File: src/rtl/router_buf_pkg.sv
// Shared types and constants for the router input buffer and its write-side arbiter.
// Latency: none (declarations only).
// Backpressure: not applicable.
package router_buf_pkg;

    typedef enum logic [0:0] {
        IDLE   = 1'b0,
        LOCKED = 1'b1
    } arb_state_t;

    // Flit width used by the shared buffer and its arbiters.
    localparam int BUF_FLIT_W = 64;

    // Index width for n requesters; never narrower than one bit.
    function automatic int req_idx_w(input int n);
        return (n > 1) ? $clog2(n) : 1;
    endfunction

endpackage

File: src/rtl/rr_picker.sv
// Round-robin picker: first asserted request at or cyclically above ptr.
// Latency: combinational.
// Backpressure: none; the caller decides whether the pick is accepted.
module rr_picker #(
    parameter int NUM_REQ = 4,
    parameter int IDX_W   = 2
) (
    input  logic [NUM_REQ-1:0] req,
    input  logic [IDX_W-1:0]   ptr,
    output logic [IDX_W-1:0]   pick,
    output logic               any
);

    logic [IDX_W:0] idx;

    // Scan offsets from farthest to nearest so the nearest hit is written last and wins.
    always_comb begin
        pick = '0;
        any  = 1'b0;
        idx  = '0;
        for (int off = NUM_REQ - 1; off >= 0; off--) begin
            idx = {1'b0, ptr} + (IDX_W + 1)'(off);
            if (idx >= (IDX_W + 1)'(NUM_REQ)) begin
                idx = idx - (IDX_W + 1)'(NUM_REQ);
            end
            if (req[idx[IDX_W-1:0]]) begin
                pick = idx[IDX_W-1:0];
                any  = 1'b1;
            end
        end
    end

endmodule

File: src/rtl/buffer_write_arbiter.sv
// Packet-atomic round-robin arbiter sharing one flit FIFO among NUM_REQ requesters.
// Latency: zero cycles from request to buf_produce; state updates on the clk edge.
// Backpressure: buf_full drops the selected requester's ready; no write while full.
module buffer_write_arbiter
    import router_buf_pkg::*;
#(
    parameter int   NUM_REQ   = 4,
    parameter int   FLIT_W    = BUF_FLIT_W,
    parameter int   STALL_MAX = 255,
    localparam int  IDX_W     = req_idx_w(NUM_REQ)
) (
    input  logic                      clk,
    input  logic                      rst,
    input  logic [NUM_REQ-1:0]        req_valid,
    input  logic [NUM_REQ-1:0]        req_last,
    input  logic [NUM_REQ*FLIT_W-1:0] req_data,
    output logic [NUM_REQ-1:0]        req_ready,
    input  logic                      buf_full,
    output logic [FLIT_W-1:0]         buf_in,
    output logic                      buf_produce,
    output logic [IDX_W-1:0]          grant_id,
    output logic                      grant_valid,
    output logic                      stall_err
);

    localparam int               CNT_W     = $clog2(STALL_MAX + 1);
    localparam logic [IDX_W-1:0] LAST_IDX  = IDX_W'(NUM_REQ - 1);
    // The counter value seen on the final idle cycle before release.
    localparam logic [CNT_W-1:0] CNT_LIMIT = CNT_W'(STALL_MAX - 1);

    arb_state_t       state, state_nxt;
    logic [IDX_W-1:0] rr_ptr, rr_nxt;
    logic [IDX_W-1:0] owner, owner_nxt;
    logic [CNT_W-1:0] stall_cnt, cnt_nxt;
    logic             serr_nxt;
    logic [IDX_W-1:0] cand;
    logic             any_vld;

    function automatic logic [IDX_W-1:0] idx_inc(input logic [IDX_W-1:0] i);
        return (i == LAST_IDX) ? '0 : i + 1'b1;
    endfunction

    rr_picker #(
        .NUM_REQ (NUM_REQ),
        .IDX_W   (IDX_W)
    ) u_picker (
        .req  (req_valid),
        .ptr  (rr_ptr),
        .pick (cand),
        .any  (any_vld)
    );

    // Grant selection: the owner holds the grant while locked, otherwise the round-robin candidate.
    always_comb begin
        grant_valid = (state == LOCKED) | any_vld;
        grant_id    = (state == LOCKED) ? owner : cand;
        req_ready   = '0;
        if (grant_valid) begin
            req_ready[grant_id] = ~buf_full;
        end
        buf_produce = req_valid[grant_id] & req_ready[grant_id];
    end

    // The granted flit is always presented; buf_produce alone qualifies it.
    assign buf_in = req_data[int'(grant_id)*FLIT_W +: FLIT_W];

    // Next-state: lock on a non-last flit, release on last flit or watchdog expiry.
    always_comb begin
        state_nxt = state;
        rr_nxt    = rr_ptr;
        owner_nxt = owner;
        cnt_nxt   = stall_cnt;
        serr_nxt  = 1'b0;
        case (state)
            IDLE: begin
                if (buf_produce) begin
                    if (req_last[cand]) begin
                        rr_nxt = idx_inc(cand);
                    end else begin
                        state_nxt = LOCKED;
                        owner_nxt = cand;
                        cnt_nxt   = '0;
                    end
                end
            end
            LOCKED: begin
                if (buf_produce) begin
                    cnt_nxt = '0;
                    if (req_last[owner]) begin
                        state_nxt = IDLE;
                        rr_nxt    = idx_inc(owner);
                    end
                end else if (!req_valid[owner]) begin
                    // Owner idle: count toward release. Owner valid but blocked by buf_full holds the count.
                    if (stall_cnt >= CNT_LIMIT) begin
                        state_nxt = IDLE;
                        rr_nxt    = idx_inc(owner);
                        cnt_nxt   = '0;
                        serr_nxt  = 1'b1;
                    end else begin
                        cnt_nxt = stall_cnt + 1'b1;
                    end
                end
            end
            default: state_nxt = IDLE;
        endcase
    end

    // State, pointer, counter and registered stall pulse.
    always_ff @(posedge clk) begin
        if (rst) begin
            state     <= IDLE;
            rr_ptr    <= '0;
            owner     <= '0;
            stall_cnt <= '0;
            stall_err <= 1'b0;
        end else begin
            state     <= state_nxt;
            rr_ptr    <= rr_nxt;
            owner     <= owner_nxt;
            stall_cnt <= cnt_nxt;
            stall_err <= serr_nxt;
        end
    end

endmodule

File: config.mk
export PLATFORM = ihp-sg13g2
export DESIGN_NAME = buffer_write_arbiter
export DESIGN_NICKNAME = d
export VERILOG_FILES = /design/src/rtl/router_buf_pkg.sv /design/src/rtl/rr_picker.sv /design/src/rtl/buffer_write_arbiter.sv
export SDC_FILE = /design/constraint.sdc
export NUM_CORES = 1
export LEC_CHECK = 0
export ABC_AREA = 1
export BUFFER_PORTS_ARGS = -buffer_cell sg13g2_buf_4
export CORE_UTILIZATION = 36
export DETAILED_ROUTE_END_ITERATION = 10
export GPL_ROUTABILITY_DRIVEN = 1
export HOLD_SLACK_MARGIN = 0.12
export PLACE_DENSITY = 0.89
export REMOVE_ABC_BUFFERS = 1
export SLEW_MARGIN = 20
export SYNTH_ARGS = -nofsm -noshare
export SYNTH_HDL_FRONTEND = slang
export SYNTH_SLANG_ARGS = --single-unit
File: constraint.sdc
create_clock -name clk -period 2.1 [get_ports clk]
set_input_delay 0.315 -clock clk [delete_from_list [all_inputs] [get_ports clk]]
set_output_delay 0.315 -clock clk [all_outputs]
set_load 0.02 [all_outputs]
File: ihp-sg13g2_excerpts/config.mk
# From ihp-sg13g2/config.mk (excerpt)
# The design's config.mk overrides what is set with ?=.
export DONT_USE_CELLS += \
sg13g2_lgcp_1 \
sg13g2_sighold \
sg13g2_slgcp_1 \
sg13g2_dfrbp_2
export IO_PLACER_V ?= Metal2
export IO_PLACER_H ?= Metal3
export CORE_MARGIN ?= 17.5
export PLACE_DENSITY ?= 0.65
export MIN_ROUTING_LAYER    ?= Metal2
export MAX_ROUTING_LAYER    ?= Metal5
File: ihp-sg13g2_excerpts/tech.lef
# From ihp-sg13g2/lef/sg13g2_tech.lef (excerpt)
LAYER Metal1
  TYPE ROUTING ;
  DIRECTION HORIZONTAL ;
  PITCH 0.42 ;
  WIDTH 0.16 ;
END Metal1
LAYER Metal2
  TYPE ROUTING ;
  DIRECTION VERTICAL ;
  PITCH 0.48 ;
  WIDTH 0.20 ;
END Metal2
LAYER Metal3
  TYPE ROUTING ;
  DIRECTION HORIZONTAL ;
  PITCH 0.42 ;
  WIDTH 0.20 ;
END Metal3
LAYER Metal4
  TYPE ROUTING ;
  DIRECTION VERTICAL ;
  PITCH 0.48 ;
  WIDTH 0.20 ;
END Metal4
LAYER Metal5
  TYPE ROUTING ;
  DIRECTION HORIZONTAL ;
  PITCH 0.42 ;
  WIDTH 0.20 ;
END Metal5
# From ihp-sg13g2/lef/sg13g2_stdcell.lef (excerpt)
SITE CoreSite
  CLASS CORE ;
  SIZE 0.48 BY 3.78 ;
END CoreSite
File: ihp-sg13g2_excerpts/setRC.tcl
# From ihp-sg13g2/setRC.tcl (excerpt)
# kohm/um and pF/um, for estimates until the routed wires are extracted.
set_layer_rc -layer Metal2 -resistance 2.53519E-03 -capacitance 1.69121E-04
set_layer_rc -layer Metal3 -resistance 1.54329E-03 -capacitance 1.82832E-04
set_layer_rc -layer Metal4 -resistance 6.31424E-04 -capacitance 1.66454E-04
set_layer_rc -layer Metal5 -resistance 6.84051E-04 -capacitance 8.57431E-05
set_wire_rc -signal -resistance 2.07259E-03 -capacitance 1.73072E-04
set_wire_rc -clock -resistance 2.48603E-03 -capacitance 1.44812E-04
File: ihp-sg13g2_excerpts/cells.lib
/* Parts of the Liberty data used for synthesis and timing (excerpt, values as in the source). It
   holds, for a selection of cell families, the type with the most instances after synthesis (run
   1). Some cells of the worst setup path after synthesis (run 1) are included. Some of that path's
   arcs have their delay table, with only the index points near the path's slews and loads. Of an
   arc's conditions, only those that set its delay on the path are kept. Further tables are
   examples, with their first few index points only. Other cells, attributes and tables are omitted.
   */
/* ihp-sg13g2/lib/sg13g2_stdcell_typ_1p20V_25C.lib */
library (sg13g2_stdcell_typ_1p20V_25C) {
  delay_model : table_lookup;
  capacitive_load_unit (1,pf);
  leakage_power_unit : "1pW";
  time_unit : "1ns";
  voltage_unit : "1V";
  nom_temperature : 25;
  nom_voltage : 1.2;
  operating_conditions (sg13g2_stdcell_typ_1p20V_25C) {
    process : 1;
    temperature : 25;
    voltage : 1.2;
  }
  power_lut_template (POWER_7x7ds1) {
    variable_1 : input_transition_time;
    variable_2 : total_output_net_capacitance;
  }
  lu_table_template (TIMING_DELAY_7x7ds1) {
    variable_1 : input_net_transition;
    variable_2 : total_output_net_capacitance;
  }
  cell (sg13g2_a22oi_1) {
    area : 10.8486;
    cell_leakage_power : 138.865;
    pin (Y) {
      direction : "output";
      function : "!((A1*A2)+(B1*B2))";
      timing () {
        related_pin : "A1";
        timing_sense : negative_unate;
        timing_type : combinational;
        when : "(A2 * B1)";
        cell_fall (TIMING_DELAY_7x7ds1) {
          index_1 ("0.0186, 0.0966, 0.174");
          index_2 ("0.001, 0.0234");
          values ( \
            "0.0444888, 0.13967", \
            "0.0760862, 0.181709", \
            "0.0964667, 0.219119" \
          );
        }
      }
      internal_power () {
        related_pin : "B2";
        rise_power (POWER_7x7ds1) {
          index_1 ("0.0186, 0.0966, 0.174");
          index_2 ("0.001, 0.0234");
          values ( \
            "0.00281697, 0.00308297", \
            "0.0025287, 0.00283682", \
            "0.00258575, 0.00281569" \
          );
        }
      }
    }
    pin (A1) {
      direction : "input";
      capacitance : 0.00310361;
      rise_capacitance : 0.00308057;
      fall_capacitance : 0.00312665;
    }
    pin (A2) {
      direction : "input";
      capacitance : 0.00309569;
      rise_capacitance : 0.00314706;
      fall_capacitance : 0.00304433;
    }
    pin (B1) {
      direction : "input";
      capacitance : 0.00303787;
      rise_capacitance : 0.00317505;
      fall_capacitance : 0.0029007;
    }
    pin (B2) {
      direction : "input";
      capacitance : 0.00301539;
      rise_capacitance : 0.00307879;
      fall_capacitance : 0.002952;
    }
  }
  cell (sg13g2_buf_1) {
    area : 7.2576;
    cell_leakage_power : 110.317;
    pin (X) {
      direction : "output";
      function : "A";
      timing () {
        related_pin : "A";
        timing_sense : positive_unate;
        timing_type : combinational;
        cell_rise (TIMING_DELAY_7x7ds1) {
          index_1 ("0.0186, 0.0966, 0.174, 0.3294");
          index_2 ("0.0234, 0.039");
          values ( \
            "0.115315, 0.158891", \
            "0.149228, 0.192875", \
            "0.170779, 0.214343", \
            "0.202704, 0.246186" \
          );
        }
      }
    }
    pin (A) {
      direction : "input";
      capacitance : 0.00226339;
      rise_capacitance : 0.00229273;
      fall_capacitance : 0.00223405;
    }
  }
  cell (sg13g2_inv_1) {
    area : 5.4432;
    pin (Y) {
      direction : "output";
      function : "!(A)";
      timing () {
        related_pin : "A";
        timing_sense : negative_unate;
        timing_type : combinational;
        cell_fall (TIMING_DELAY_7x7ds1) {
          index_1 ("0.0186, 0.0966");
          index_2 ("0.001, 0.0234");
          values ( \
            "0.0198838, 0.0721482", \
            "0.0396842, 0.11785" \
          );
        }
      }
    }
    pin (A) {
      direction : "input";
      capacitance : 0.00286745;
      rise_capacitance : 0.0029192;
      fall_capacitance : 0.00281571;
    }
  }
  cell (sg13g2_nand2_1) {
    area : 7.2576;
    cell_leakage_power : 81.2456;
    pin (Y) {
      direction : "output";
      function : "!(A*B)";
      timing () {
        related_pin : "A";
        timing_sense : negative_unate;
        timing_type : combinational;
        cell_rise (TIMING_DELAY_7x7ds1) {
          index_1 ("0.0186, 0.0966, 0.174");
          index_2 ("0.001, 0.0234");
          values ( \
            "0.022718, 0.0868603", \
            "0.0437056, 0.129513", \
            "0.0541793, 0.163308" \
          );
        }
      }
      internal_power () {
        related_pin : "B";
        rise_power (POWER_7x7ds1) {
          index_1 ("0.0186, 0.0966");
          index_2 ("0.001, 0.0234, 0.039");
          values ( \
            "0.00191815, 0.00206323, 0.00203896", \
            "0.00176814, 0.00192937, 0.00193448" \
          );
        }
      }
    }
    pin (A) {
      direction : "input";
      capacitance : 0.00288593;
      rise_capacitance : 0.00292764;
      fall_capacitance : 0.00284422;
    }
    pin (B) {
      direction : "input";
      capacitance : 0.00297812;
      rise_capacitance : 0.00309603;
      fall_capacitance : 0.0028602;
    }
  }
  cell (sg13g2_nor2_2) {
    area : 10.8864;
    pin (Y) {
      direction : "output";
      function : "!(A+B)";
      timing () {
        related_pin : "B";
        timing_sense : negative_unate;
        timing_type : combinational;
        cell_rise (TIMING_DELAY_7x7ds1) {
          index_1 ("0.0186, 0.0966");
          index_2 ("0.001, 0.0234, 0.039");
          values ( \
            "0.0310609, 0.0993172, 0.144975", \
            "0.0515849, 0.133242, 0.179925" \
          );
        }
      }
    }
    pin (A) {
      direction : "input";
      capacitance : 0.00580332;
      rise_capacitance : 0.0057576;
      fall_capacitance : 0.00584904;
    }
    pin (B) {
      direction : "input";
      capacitance : 0.00560432;
      rise_capacitance : 0.00575112;
      fall_capacitance : 0.00545751;
    }
  }
}
**Cells and area after synthesis (run 1), for the excerpt's cell types**

Instances and area:

| library cell | count | total area (µm²) |
|---|---|---|
| a22oi_1 | 129 | 1399.5 |
| nand2_1 | 112 | 812.9 |
| buf_1 | 29 | 210.5 |
| inv_1 | 21 | 114.3 |
| nor2_2 | 4 | 43.5 |
| other types (21) | 117 | 1774.5 |
| all cells | 412 | 4355.1 |

**Worst setup path after synthesis (run 1), arc by arc**

No wires, ideal clock.

- Kind: in2out
- Input arrival: 0.3150 ns

Arc by arc:

| library cell | pins | edge in and out | input transition (ns) | output load (pF) | arc delay (ns) | arrival at the output (ns) |
|---|---|---|---|---|---|---|
| inv_1 | A to Y | rise to fall | 0.0000 | 0.0060 | 0.0254 | 0.3404 |
| nand2_1 | A to Y | fall to rise | 0.0213 | 0.0060 | 0.0378 | 0.3782 |
| nand2_2 | B to Y | rise to fall | 0.0389 | 0.0108 | 0.0619 | 0.4401 |
| nor2_2 | B to Y | fall to rise | 0.0469 | 0.0087 | 0.0636 | 0.5037 |
| nor2_2 | A to Y | rise to fall | 0.0582 | 0.0055 | 0.0435 | 0.5472 |
| nand2_2 | A to Y | fall to rise | 0.0274 | 0.0058 | 0.0298 | 0.5770 |
| nand2_1 | A to Y | rise to fall | 0.0333 | 0.0028 | 0.0425 | 0.6195 |
| nand2_1 | A to Y | fall to rise | 0.0321 | 0.0086 | 0.0494 | 0.6689 |
| nand2_2 | A to Y | rise to fall | 0.0493 | 0.0208 | 0.0829 | 0.7518 |
| nand2_2 | A to Y | fall to rise | 0.0765 | 0.0057 | 0.0428 | 0.7947 |
| nand2_2 | A to Y | rise to fall | 0.0402 | 0.0371 | 0.1174 | 0.9121 |
| nor2_1 | B to Y | fall to rise | 0.1205 | 0.0046 | 0.0864 | 0.9984 |
| buf_1 | A to X | rise to rise | 0.0743 | 0.0269 | 0.1492 | 1.1477 |
| buf_1 | A to X | rise to rise | 0.1179 | 0.0308 | 0.1759 | 1.3235 |
| a22oi_1 | A1 to Y | rise to fall | 0.1340 | 0.0028 | 0.0953 | 1.4188 |
| nand2_1 | A to Y | fall to rise | 0.0660 | 0.0200 | 0.1011 | 1.5199 |

- Arrival: 1.5199 ns
- Required time: 1.7850 ns
- Slack: 0.2651 ns

==> metrics.md, run 1 <==
| Metric | Value |
|---|---|
| Status | did not finish |
| Halt Stage | global routing (5_1_grt) |
| Log Error | [ERROR DPL-0033] detailed placement checks failed during check placement. |
| Sequential element share of the synthesized area | 15.7% |
| Num Clock Sinks | 14 |
| TritonCTS Buffers | 3 |
| Cell count after synthesis | 412 |
| RePlAce Congestion | 0.727 |
| IO Pins | 340 |
| Post-synth top area share | 32.1% |
| Unique masters post-synth | 26 |
| Pre-CTS WS | -0.0100 ns |
| Area contributors post-synth | a22oi_1, nand2_1, dfrbpq_1 |
| Maximum clock path buffer count | 2 |
| Port bufs | 339 |
| Chip area line of the yosys report | 4360 um^2 |
| Die height | 145 um |
| Starting Density | 37.6% |
| Count leader, synth | a22oi_1 |
| Die W | 145 um |
| Placed wire-length estimate | 27.3 mm |
| Hold Buf Count CTS | 0 |
| Synth warn | 1 |
| Biggest area consumer among synthesized cells | a22oi_1 |
| Antenna violations before repair | 0 |
| Largest net degree at the start of global routing | 9 |
| H-Tree Depth | 1 |
| Top post-synthesis cells by count | a22oi_1, nand2_1, buf_1 |
| Post-Syn Area | 4360 um^2 |
| Synthesized area per cell | 10.6 um^2 |
| Row cnt | 28 |
| FF+latch count, synth | 14 |
| Last worst endpoint in the global-route repair_timing | buf_in[4] |
| WEP type | primary output |
| Root Driver | buf_4 |
| Ys flop type | dfrbpq_1 |
[per-stage QoR]
stage / area [um^2] / utilization (%) / std cells
after CTS: 9830 / 84.8 / 799
after detailed placement: 9700 / 83.8 / 792
after floorplan: 4170 / - / 394
after global placement: 9700 / 83.8 / 792
[what timing repair did]
| item | in CTS |
|---|---|
| pin swaps | 3 |
| endpoints found under the setup margin | 67 |
| setup buffers | 4 |
| resized for setup | 12 |
[cells by family after synthesis]
kind of cell | count (synthesis) | synth area share (%)
other cells | 1 | 0.167
buf+inv | 53 | 9.46
simple gates | 183 | 34.6
flops | 14 | 15.7
compound gates | 152 | 37.0
xor+xnor | 9 | 3.00
==> run 2, diff against run 1 <==
CORE_UTILIZATION = 25   (was 36)
HOLD_SLACK_MARGIN = default   (was 0.12)
PLACE_DENSITY = default   (was 0.89)
PLACE_DENSITY_LB_ADDON = 0.15   (was default)
==> run 2 against run 1 <==
  * The run now ends clean
  * Synthesized cell count unchanged
  * Area after synthesis unchanged
==> metrics.md, run 2 <==
| Metric | Value |
|---|---|
| Status | completed |
| Final Net Count | 1095 |
| Skew-Pair Late Insertion Delay | 0.18 ns |
| Post-Syn Area | 4360 um^2 (unchanged) |
| Vias in the first global route | 4461 |
| CP max FO | 7 |
| Pins over their fanout limit | 0 |
| Cell repeated most along the worst path | nand2_2 |
| Top reg by flops | stall_cnt |
| CP max stage cell | dfrbpq_2 |
| Final Hold Vio Count | 0 |
| Clock-pin slew on the worst setup and hold paths | 0.05 ns |
| Metal2 WL | 14.5 mm |
| Sequential element share of the synthesized area | 15.7% (unchanged) |
| Post-Route WL | 28.8 mm |
| Largest regs | stall_cnt x8, owner x2, rr_ptr x2 |
| Top post-synthesis cells by count | a22oi_1, nand2_1, buf_1 |
| Hold WS | 0.294 ns |
| Remaining antenna violation count | 0 |
| Register-to-Register Path Depth | 19 |
| Row cnt | 34 (+21%) |
| Maximum clock path buffer count | 2 (unchanged) |
| Unique masters post-synth | 26 (unchanged) |
| Placed wire-length estimate | 25.1 mm (-8.0%) |
| Num Clock Sinks | 14 (unchanged) |
| R2R setup slack | 0.15 ns |
| Root Driver | buf_4 |
| Fmax | 0.478 GHz |
| Routed wl Metal4 | 1.16 mm |
| Relative slew margins | 92.7% |
| Footprint of the multi-input gates | 3440 um^2 |
| R2R Path Start | rr_ptr[0] |
| Commonest non-fill, non-tap cell in the layout | buf_4 |
| Well-tap cell count | 0 |
| Worst-Margin Slew | 0.184 ns |
| Critical path, cell by cell | buf_2 -> xnor2_1 -> nor2_2 -> nor2_2 -> nand2_2 -> nand2_1 -> nand2_2 -> nand2_2 -> nand2_2 -> nand2_2 -> buf_2 -> nor2_2 -> buf_8 -> buf_8 -> a22oi_1 -> nand2_1 -> buf_8 |
| Post-synth top area share | 32.1% (unchanged) |
| RePlAce Congestion | 0.702 (-3.5%) |
| Final Slew Violations | 0 |
| Max Cap Viol | 0 |
| Drt initial violations | 326 |
| CP Launch Type | register |
| Area contributors post-synth | a22oi_1, nand2_1, dfrbpq_1 |
| Worst path max stage delay | 0.27 ns |
| Ys flop type | dfrbpq_1 |
| Total congestion overflow | 0 |
| Metal3 wire len | 13.1 mm |
| Synthesized area per cell | 10.6 um^2 (unchanged) |
| CP required | 1.78 ns |
| Sequential cell area | 689 um^2 |
| Fin crit share | 99.6% |
| First-pass GRT wire length | 38.3 mm |
| Setup TNS | 0 ns |
| Worst R2R End | stall_cnt[5] |
| TritonCTS Buffers | 3 (unchanged) |
| Critical setup path kind | reg2out |
| Largest net degree at the start of global routing | 9 |
| Port bufs | 339 (unchanged) |
| Crit. End Element | output port |
| 1st-pass router iterations | 4 |
| Vias per cell | 5.81 |
| Die W | 167 um (+15%) |
| Crit path DAT | 1.78 ns |
| Fill count | 871 |
| Commonest non-fill, non-tap cells in the layout | buf_4, a22oi_1, buf_8, nand2_1, nand2_2 |
| Cell count after synthesis | 412 (unchanged) |
| Minimum clock period | 2.09 ns |
| Die area | 27900 um^2 |
| Max FFs per register | 8 |
| Final setup violation count | 0 |
| Count leader, synth | a22oi_1 |
| Clock skew | 0.00490 ns |
| Worst Hold Class | in2reg |
| H-Tree Depth | 1 (unchanged) |
| Final core utilization | 66.0% |
| WHS Endpoint | stall_cnt[2] |
| Antenna violations before repair | 0 |
| Non-filler cells, final | 826 |
| Chip area line of the yosys report | 4360 um^2 (unchanged) |
| Via count | 4800 |
| Die height | 167 um (+15%) |
| Total Routing Usage GR | 12.6% |
| Synth warn | 1 (unchanged) |
| Biggest area consumer among synthesized cells | a22oi_1 |
| Drt wl/cell | 34.8 um |
| Hold path cells | 2 |
| Share of post-route cells with drive strength above 1 | 57.9% |
| Drc violations | 0 |
| CTS tree | done |
| Core area | 16900 um^2 |
| HP Start | rst |
| IO Pins | 340 (unchanged) |
| Placed cells | 794 (+0.25%) |
| RSZ-0062 raised after global routing | true |
| Antenna Cells | 0 |
| Area Overhead vs Synth | 156% |
| FF+latch count, synth | 14 (unchanged) |
| Starting Density | 25.8% (-12 points) |
run 2: timing repair:
item	4_1_cts	5_1_grt
hold buffers	0	0
gates resized for setup	13	156
endpoints found under the setup margin	66	77
setup buffers	9	26
pin swaps	4	67
run 2: worst max-delay path by stage:
| stage | cells after the start | from | endpoint | slack (ns) |
|---|---|---|---|---|
| finish | 17 | rr_ptr[0] | buf_in[44] | 0.009 |
| global placement | 16 | req_valid[2] | buf_in[55] | -0.01 |
| global route | 16 | rr_ptr[0] | buf_in[48] | -0.12 |
| CTS | 17 | rr_ptr[0] | buf_in[0] | -0.005 |
| detailed placement | 16 | req_valid[2] | buf_in[18] | -0.05 |
| floorplan | 18 | rr_ptr[0] | stall_cnt[7] | -1.07 |
run 2: logic make-up after synthesis:
family,after synthesis,synth area share (%)
buffers and inverters,53,9.46
other,1,0.167
XOR/XNOR,9,3.00
AO/OA/AOI/OAI,152,37.0
flip-flops,14,15.7
AND/OR/NAND/NOR,183,34.6
run 2: layer usage:
layer,global-route usage [%],vias to the layer above,share of wire [%]
Metal1,-,2339,-
Metal2,30.8,2299,50
Metal3,20.6,160,45
Metal4,0,2,4.0
Metal5,0,-,0.010
run 2: area by class of cell:
class,count,area share (%)
multi-input cells,344,30.8
flip-flops and latches,14,6.18
inverters,22,1.24
clock buffers,3,0.390
repair buffers,429,60.4
tie cells,14,0.911
run 2: critical path, delay by kind of cell (launching register included):
| family | cells | cell delay [ns] |
|---|---|---|
| AOI/OAI and AO/OA | 1 | 0.09 |
| xor gates and xnor gates | 1 | 0.10 |
| buffers and inverters | 5 | 0.50 |
| DFF | 1 | 0.27 |
| and+or+nand+nor | 10 | 0.65 |
run 2: metrics by stage:
step | instance area (um^2) | setup WS [ns]
floorplan | 4170 | -1.07
global placement | 9810 | -0.0141
detailed placement | 9810 | -0.0467
CTS | 9970 | -0.00492
global route | 11200 | -0.120
finish | 11200 | 0.00859
Power of run 2 is left out: the tool's default activity adds up to more than one toggle a clock period on the data nets, which glitch-free logic cannot reach.
==> run 3, diff against run 2 <==
SLEW_MARGIN = 0   (was 20)
clock period = 2.55 ns   (was 2.1 ns; I/O delays follow)
==> run 3 against run 2 <==
  * Critical path type unchanged
  * Final cell count fell by 4.8%
  * Critical endpoint is now buf_in[20]
  * Clock skew fell by 0.0041 ns
  * Setup slack improved by 0.19 ns
==> metrics.md, run 3 (synthesis gave the netlist of run 2 again) <==
| Metric | Value |
|---|---|
| Starting Density | 25.8% (unchanged) |
| 1st-pass router iterations | 5 (+1) |
| Pre-CTS WS | 0.162 ns (+0.209 ns) |
| Critical path, cell by cell | buf_1 -> nand2_1 -> nand2_2 -> nor2_2 -> nor2_2 -> nand2_2 -> nand3_1 -> nand2_2 -> nand2_2 -> nand2_2 -> nor2_1 -> buf_1 -> buf_1 -> a22oi_1 -> nand2_1 -> buf_4 |
| Relative slew margins | 91.7% (-0.94 points) |
| H-Tree Depth | 1 (unchanged) |
| Total Routing Usage GR | 12.2% (-0.37 points) |
| Die W | 167 um (unchanged) |
| Final setup violation count | 0 (unchanged) |
| Num Clock Sinks | 14 (unchanged) |
| Vias in the first global route | 4323 (-3.1%) |
| Drt wl/cell | 33.8 um (-2.9%) |
| Total congestion overflow | 0 (unchanged) |
| Maximum clock path buffer count | 2 (unchanged) |
| Commonest non-fill, non-tap cell in the layout | buf_4 |
| Routed wl Metal4 | 1.08 mm (-7.0%) |
| CP max stage cell | dfrbpq_2 |
| Non-filler cells, final | 786 (-4.8%) |
| Fill count | 966 (+11%) |
| RSZ-0062 raised after global routing | false |
| Worst-Margin Slew | 0.208 ns (+0.0236 ns) |
| Share of post-route cells with drive strength above 1 | 49.2% (-8.6 points) |
| Register-to-Register Path Depth | 20 (+1) |
| CP required | 2.17 ns (+0.39 ns) |
| Critical setup path kind | reg2out |
| WHS Endpoint | stall_cnt[7] |
| Metal2 WL | 12.7 mm (-12%) |
| Clock skew | 0.000800 ns (-0.00410 ns) |
| Crit path DAT | 1.97 ns (+0.19 ns) |
| Footprint of the multi-input gates | 3260 um^2 (-5.2%) |
| Drc violations | 0 (unchanged) |
| Metal3 wire len | 12.7 mm (-2.6%) |
| WP buf/inv | 4 (-1) |
| CP Launch Type | register |
| Antenna Cells | 0 (unchanged) |
| Hold path cells | 2 (unchanged) |
| Final Net Count | 1055 (-3.7%) |
| Post-CTS resize count | 0 (-13) |
| CP max FO | 7 (unchanged) |
| Largest regs | stall_cnt x8, owner x2, rr_ptr x2 |
| Max Cap Viol | 0 (unchanged) |
| Cell family with most CP delay | simple AND/OR/NAND/NOR gates |
| Drt initial violations | 301 (-7.7%) |
| R2R setup slack | 0.56 ns (+0.41 ns) |
| Placed wire-length estimate | 24.5 mm (-2.3%) |
| Die area | 27900 um^2 (unchanged) |
| Antenna violations before repair | 0 (unchanged) |
| Sequential cell area | 688 um^2 (-0.26%) |
| Pins over their fanout limit | 0 (unchanged) |
| Root Driver | buf_4 |
| Status | completed |
| Dpl cell area | 9500 um^2 (-3.1%) |
| Worst Hold Class | reg2reg |
| Final core utilization | 56.6% (-9.4 points) |
| Post-Route WL | 26.6 mm (-7.6%) |
| Vias per cell | 5.73 (-1.3%) |
| Area Overhead vs Synth | 119% |
| HP Start | stall_cnt[7] |
| Crit. End Element | output port |
| Skew-Pair Late Insertion Delay | 0.18 ns (about the same) |
| Fmax | 0.425 GHz |
| RePlAce Congestion | 0.706 (+0.68%) |
| Commonest non-fill, non-tap cells in the layout | buf_4, a22oi_1, nand2_1, buf_1, inv_1 |
| Fin crit share | 92.2% |
| Clock-pin slew on the worst setup and hold paths | 0.05 ns (about the same) |
| Core area | 16900 um^2 (unchanged) |
| Die height | 167 um (unchanged) |
| Final Slew Violations | 0 (unchanged) |
| Row cnt | 34 (unchanged) |
| Minimum clock period | 2.35 ns |
| Well-tap cell count | 0 (unchanged) |
| Worst path max stage delay | 0.27 ns (about the same) |
| Final worst slack | 0.199 ns (+0.190 ns) |
| Finished Cell Area | 9560 um^2 (-14%) |
| Final Hold Vio Count | 0 (unchanged) |
| Worst R2R End | stall_cnt[6] |
| IO Pins | 340 (unchanged) |
| TritonCTS Buffers | 3 (unchanged) |
| Post-CTS Setup Bufs | 0 (-9) |
| Hold Buf Count CTS | 0 (unchanged) |
| CTS tree | done |
| Largest net degree at the start of global routing | 9 (unchanged) |
| Top reg by flops | stall_cnt |
| Placed cells | 783 (-1.4%) |
| Cell repeated most along the worst path | nand2_2 |
| Remaining antenna violation count | 0 (unchanged) |
| Via count | 4507 (-6.1%) |
| Max FFs per register | 8 (unchanged) |
| Port bufs | 339 (unchanged) |
| R2R Path Start | rr_ptr[0] |
| First-pass GRT wire length | 36.9 mm (-3.7%) |
[run 3: cell count changes in the layout (fill, tap and decap cells not counted), sizes merged]
cell  previous run  this run
buf            432       392
[run 3: final cells by class]
cell class / instances / share of cell area (%)
sequential: 14 / 7.19
multi-input combinational: 344 / 34.1
clock buffer: 3 / 0.455
timing repair buffer: 389 / 55.8
tie: 14 / 1.06
inverter: 22 / 1.40
[run 3: tightest hold or removal path: stages (launching register included)]
cell	delay [ns]
dfrbpq_1	0.17
inv_1	0.05
a21oi_1	0.06
[run 3: worst max-delay path by stage]
stage                 startpoint           end  slack (ns)  cells after the start
floorplan           req_valid[2]  stall_cnt[7]       -0.63                     20
global route           rr_ptr[0]    buf_in[20]       0.008                     16
CTS                    rr_ptr[0]    buf_in[37]        0.01                     18
detailed placement  req_valid[3]    buf_in[37]        0.16                     16
global placement    req_valid[2]    buf_in[37]        0.24                     17
finish                 rr_ptr[0]    buf_in[20]        0.20                     16
[run 3: per-layer routing]
layer / global-route usage [%] / share of wire [%] / up-vias
Metal2: 29.6 / 48 / 2087
Metal3: 20.2 / 48 / 160
Metal4: 0 / 4.0 / 2
Metal1: - / - / 2258
Metal5: 0 / 0.10 / -
[run 3: through the flow]
| step | TNS [ns] | hold WS [ns] |
|---|---|---|
| floorplan | -39.29 | 0.274 |
| global placement | 0 | 0.298 |
| detailed placement | 0 | 0.296 |
| CTS | 0 | 0.310 |
| global route | 0 | 0.325 |
| finish | 0 | 0.306 |
Power of run 3 is left out for the same reason.
==> run 4, diff against run 3 <==
CORE_UTILIZATION = 39   (was 25)
CTS_CLUSTER_DIAMETER = 200   (was default)
==> run 4 against run 3 <==
  * Register-to-register slack worse by 0.25 ns
  * Critical path depth up 1
  * Critical path type unchanged
  * Non-clock buffer count down 5
  * Maximum frequency down 2.8%
  * Final cell count down 0.64%
  * Clock skew up 0.0019 ns
  * Critical endpoint is now buf_in[33]
==> metrics.md, run 4 (synthesis gave the netlist of run 2 again) <==
| Metric | Value |
|---|---|
| Core area | 10700 um^2 (-37%) |
| Final worst slack | 0.130 ns (-0.0685 ns) |
| Vias per cell | 6.47 (+13%) |
| TritonCTS Buffers | 3 (unchanged) |
| Fmax | 0.413 GHz (-2.8%) |
| Commonest non-fill, non-tap cells in the layout | buf_4, a22oi_1, nand2_1, buf_1, inv_1 |
| RePlAce Congestion | 0.633 (-10%) |
| Post-CTS Setup Bufs | 0 (unchanged) |
| Antenna violations before repair | 0 (unchanged) |
| Row cnt | 27 (-21%) |
| Placed wire-length estimate | 27.0 mm (+10%) |
| Final Net Count | 1050 (-0.47%) |
| Minimum clock period | 2.42 ns (+0.0685 ns) |
| Critical setup path kind | reg2out |
| Root Driver | buf_4 |
| Num Clock Sinks | 14 (unchanged) |
| Pre-CTS WS | 0.144 ns (-0.0177 ns) |
| Well-tap cell count | 0 (unchanged) |
| Share of post-route cells with drive strength above 1 | 50.1% (+0.83 points) |
| Final Hold Vio Count | 0 (unchanged) |
| Hold path cells | 2 (unchanged) |
| IO Pins | 340 (unchanged) |
| Die height | 141 um (-16%) |
| Pins over their fanout limit | 0 (unchanged) |
| Via count | 5052 (+12%) |
| First-pass GRT wire length | 40.5 mm (+9.8%) |
| Drc violations | 0 (unchanged) |
| Post-CTS resize count | 0 (unchanged) |
| Final Slew Violations | 0 (unchanged) |
| WHS Endpoint | stall_cnt[7] |
| Commonest non-fill, non-tap cell in the layout | buf_4 |
| Fin crit share | 94.9% (+2.7 points) |
| Hold WS | 0.340 ns (+0.0342 ns) |
| Remaining antenna violation count | 0 (unchanged) |
| Skew-Pair Late Insertion Delay | 0.18 ns (about the same) |
| Total Routing Usage GR | 19.2% (+7.0 points) |
| Final setup violation count | 0 (unchanged) |
| CP Launch Type | register |
| Drt wl/cell | 37.4 um (+11%) |
| Maximum clock path buffer count | 2 (unchanged) |
| Die W | 141 um (-16%) |
| Post-Route WL | 29.2 mm (+9.9%) |
| CP max FO | 8 (+1) |
| Port bufs | 339 (unchanged) |
| Worst-Margin Slew | 0.209 ns (+0.00110 ns) |
| HP Start | stall_cnt[7] |
| Largest regs | stall_cnt x8, owner x2, rr_ptr x2 |
| Max Cap Viol | 0 (unchanged) |
| Clock-pin slew on the worst setup and hold paths | 0.05 ns (about the same) |
| Register-to-Register Path Depth | 19 (-5.0%) |
| Drt initial violations | 494 (+64%) |
| Final core utilization | 89.4% (+33 points) |
| Total congestion overflow | 0 (unchanged) |
| Crit. End Element | output port |
| Antenna Cells | 0 (unchanged) |
| Starting Density | 40.6% (+15 points) |
| Largest net degree at the start of global routing | 9 (unchanged) |
| 1st-pass router iterations | 5 (unchanged) |
| R2R Path Start | rr_ptr[0] |
| Max FFs per register | 8 (unchanged) |
| Hold Buf Count CTS | 0 (unchanged) |
| CP required | 2.17 ns (about the same) |
| H-Tree Depth | 1 (unchanged) |
| Worst Hold Class | reg2reg |
| Status | completed |
| Area Overhead vs Synth | 120% |
| Clock skew | 0.00273 ns (+0.00193 ns) |
| CTS tree | done |
| R2R setup slack | 0.31 ns (-0.25 ns) |
| Die area | 19800 um^2 (-29%) |
| Worst R2R End | stall_cnt[0] |
| Crit path DAT | 2.04 ns (+0.07 ns) |
| Top reg by flops | stall_cnt |
| Relative slew margins | 91.7% (about the same) |
| Vias in the first global route | 4452 (+3.0%) |
-- run 4: changes by cell type in the layout (fill, tap and decap cells not counted), sizes merged --
cell,delta
buf,-5
-- run 4: final cells by class --
class	instances	area, um^2
Clock buffer	3	43.5
Fill cell	348	1130
Inverter	22	138
Multi-Input combinational cell	344	3270
Sequential cell	14	686
Tie cell	14	102
Timing Repair Buffer	384	5360
-- run 4: worst max-delay path by stage --
stage                     slack (ns)      endpoint         start
final                           0.13    buf_in[33]     rr_ptr[0]
after global routing           -0.05    buf_in[22]     rr_ptr[0]
after CTS                       0.04    buf_in[22]     rr_ptr[0]
after detailed placement        0.14    buf_in[22]  req_valid[2]
after global placement          0.27     buf_in[0]  req_valid[2]
after floorplan                -0.63  stall_cnt[7]  req_valid[2]
-- run 4: worst max-delay path, cell delays in order, from the launching register on --
cell and delay (ns):
dfrbpq_1 0.22, buf_4 0.15, xor2_1 0.15, nor2_2 0.07
nor2_2 0.06, nand2_2 0.05, nand2_1 0.05, nand2_1 0.09
nand2_2 0.09, nand2_2 0.07, nand2_2 0.09, nand2_1 0.14
inv_4 0.09, buf_4 0.14, buf_2 0.13, a22oi_1 0.10
nand2_1 0.06, buf_4 0.11
-- run 4: metrics by stage --
stage               std cells  cell area [um^2]  setup TNS (ns)
floorplan                 394              4170          -39.29
global placement          778              9510               0
detailed placement        778              9510               0
CTS                       781              9560               0
global route              781              9590          -0.915
finish                    781              9590               0
-- run 4: layer usage --
metal   up-vias  wire, um  global-route usage (%)  share of wire, %
Metal1     2254         -                       -                 -
Metal2     2360     13500                    50.1                46
Metal3      432     12400                    27.3                42
Metal4        6      3230                    2.26                11
Metal5        -        77                  0.0912              0.26
Power of run 4 is left out for the same reason.
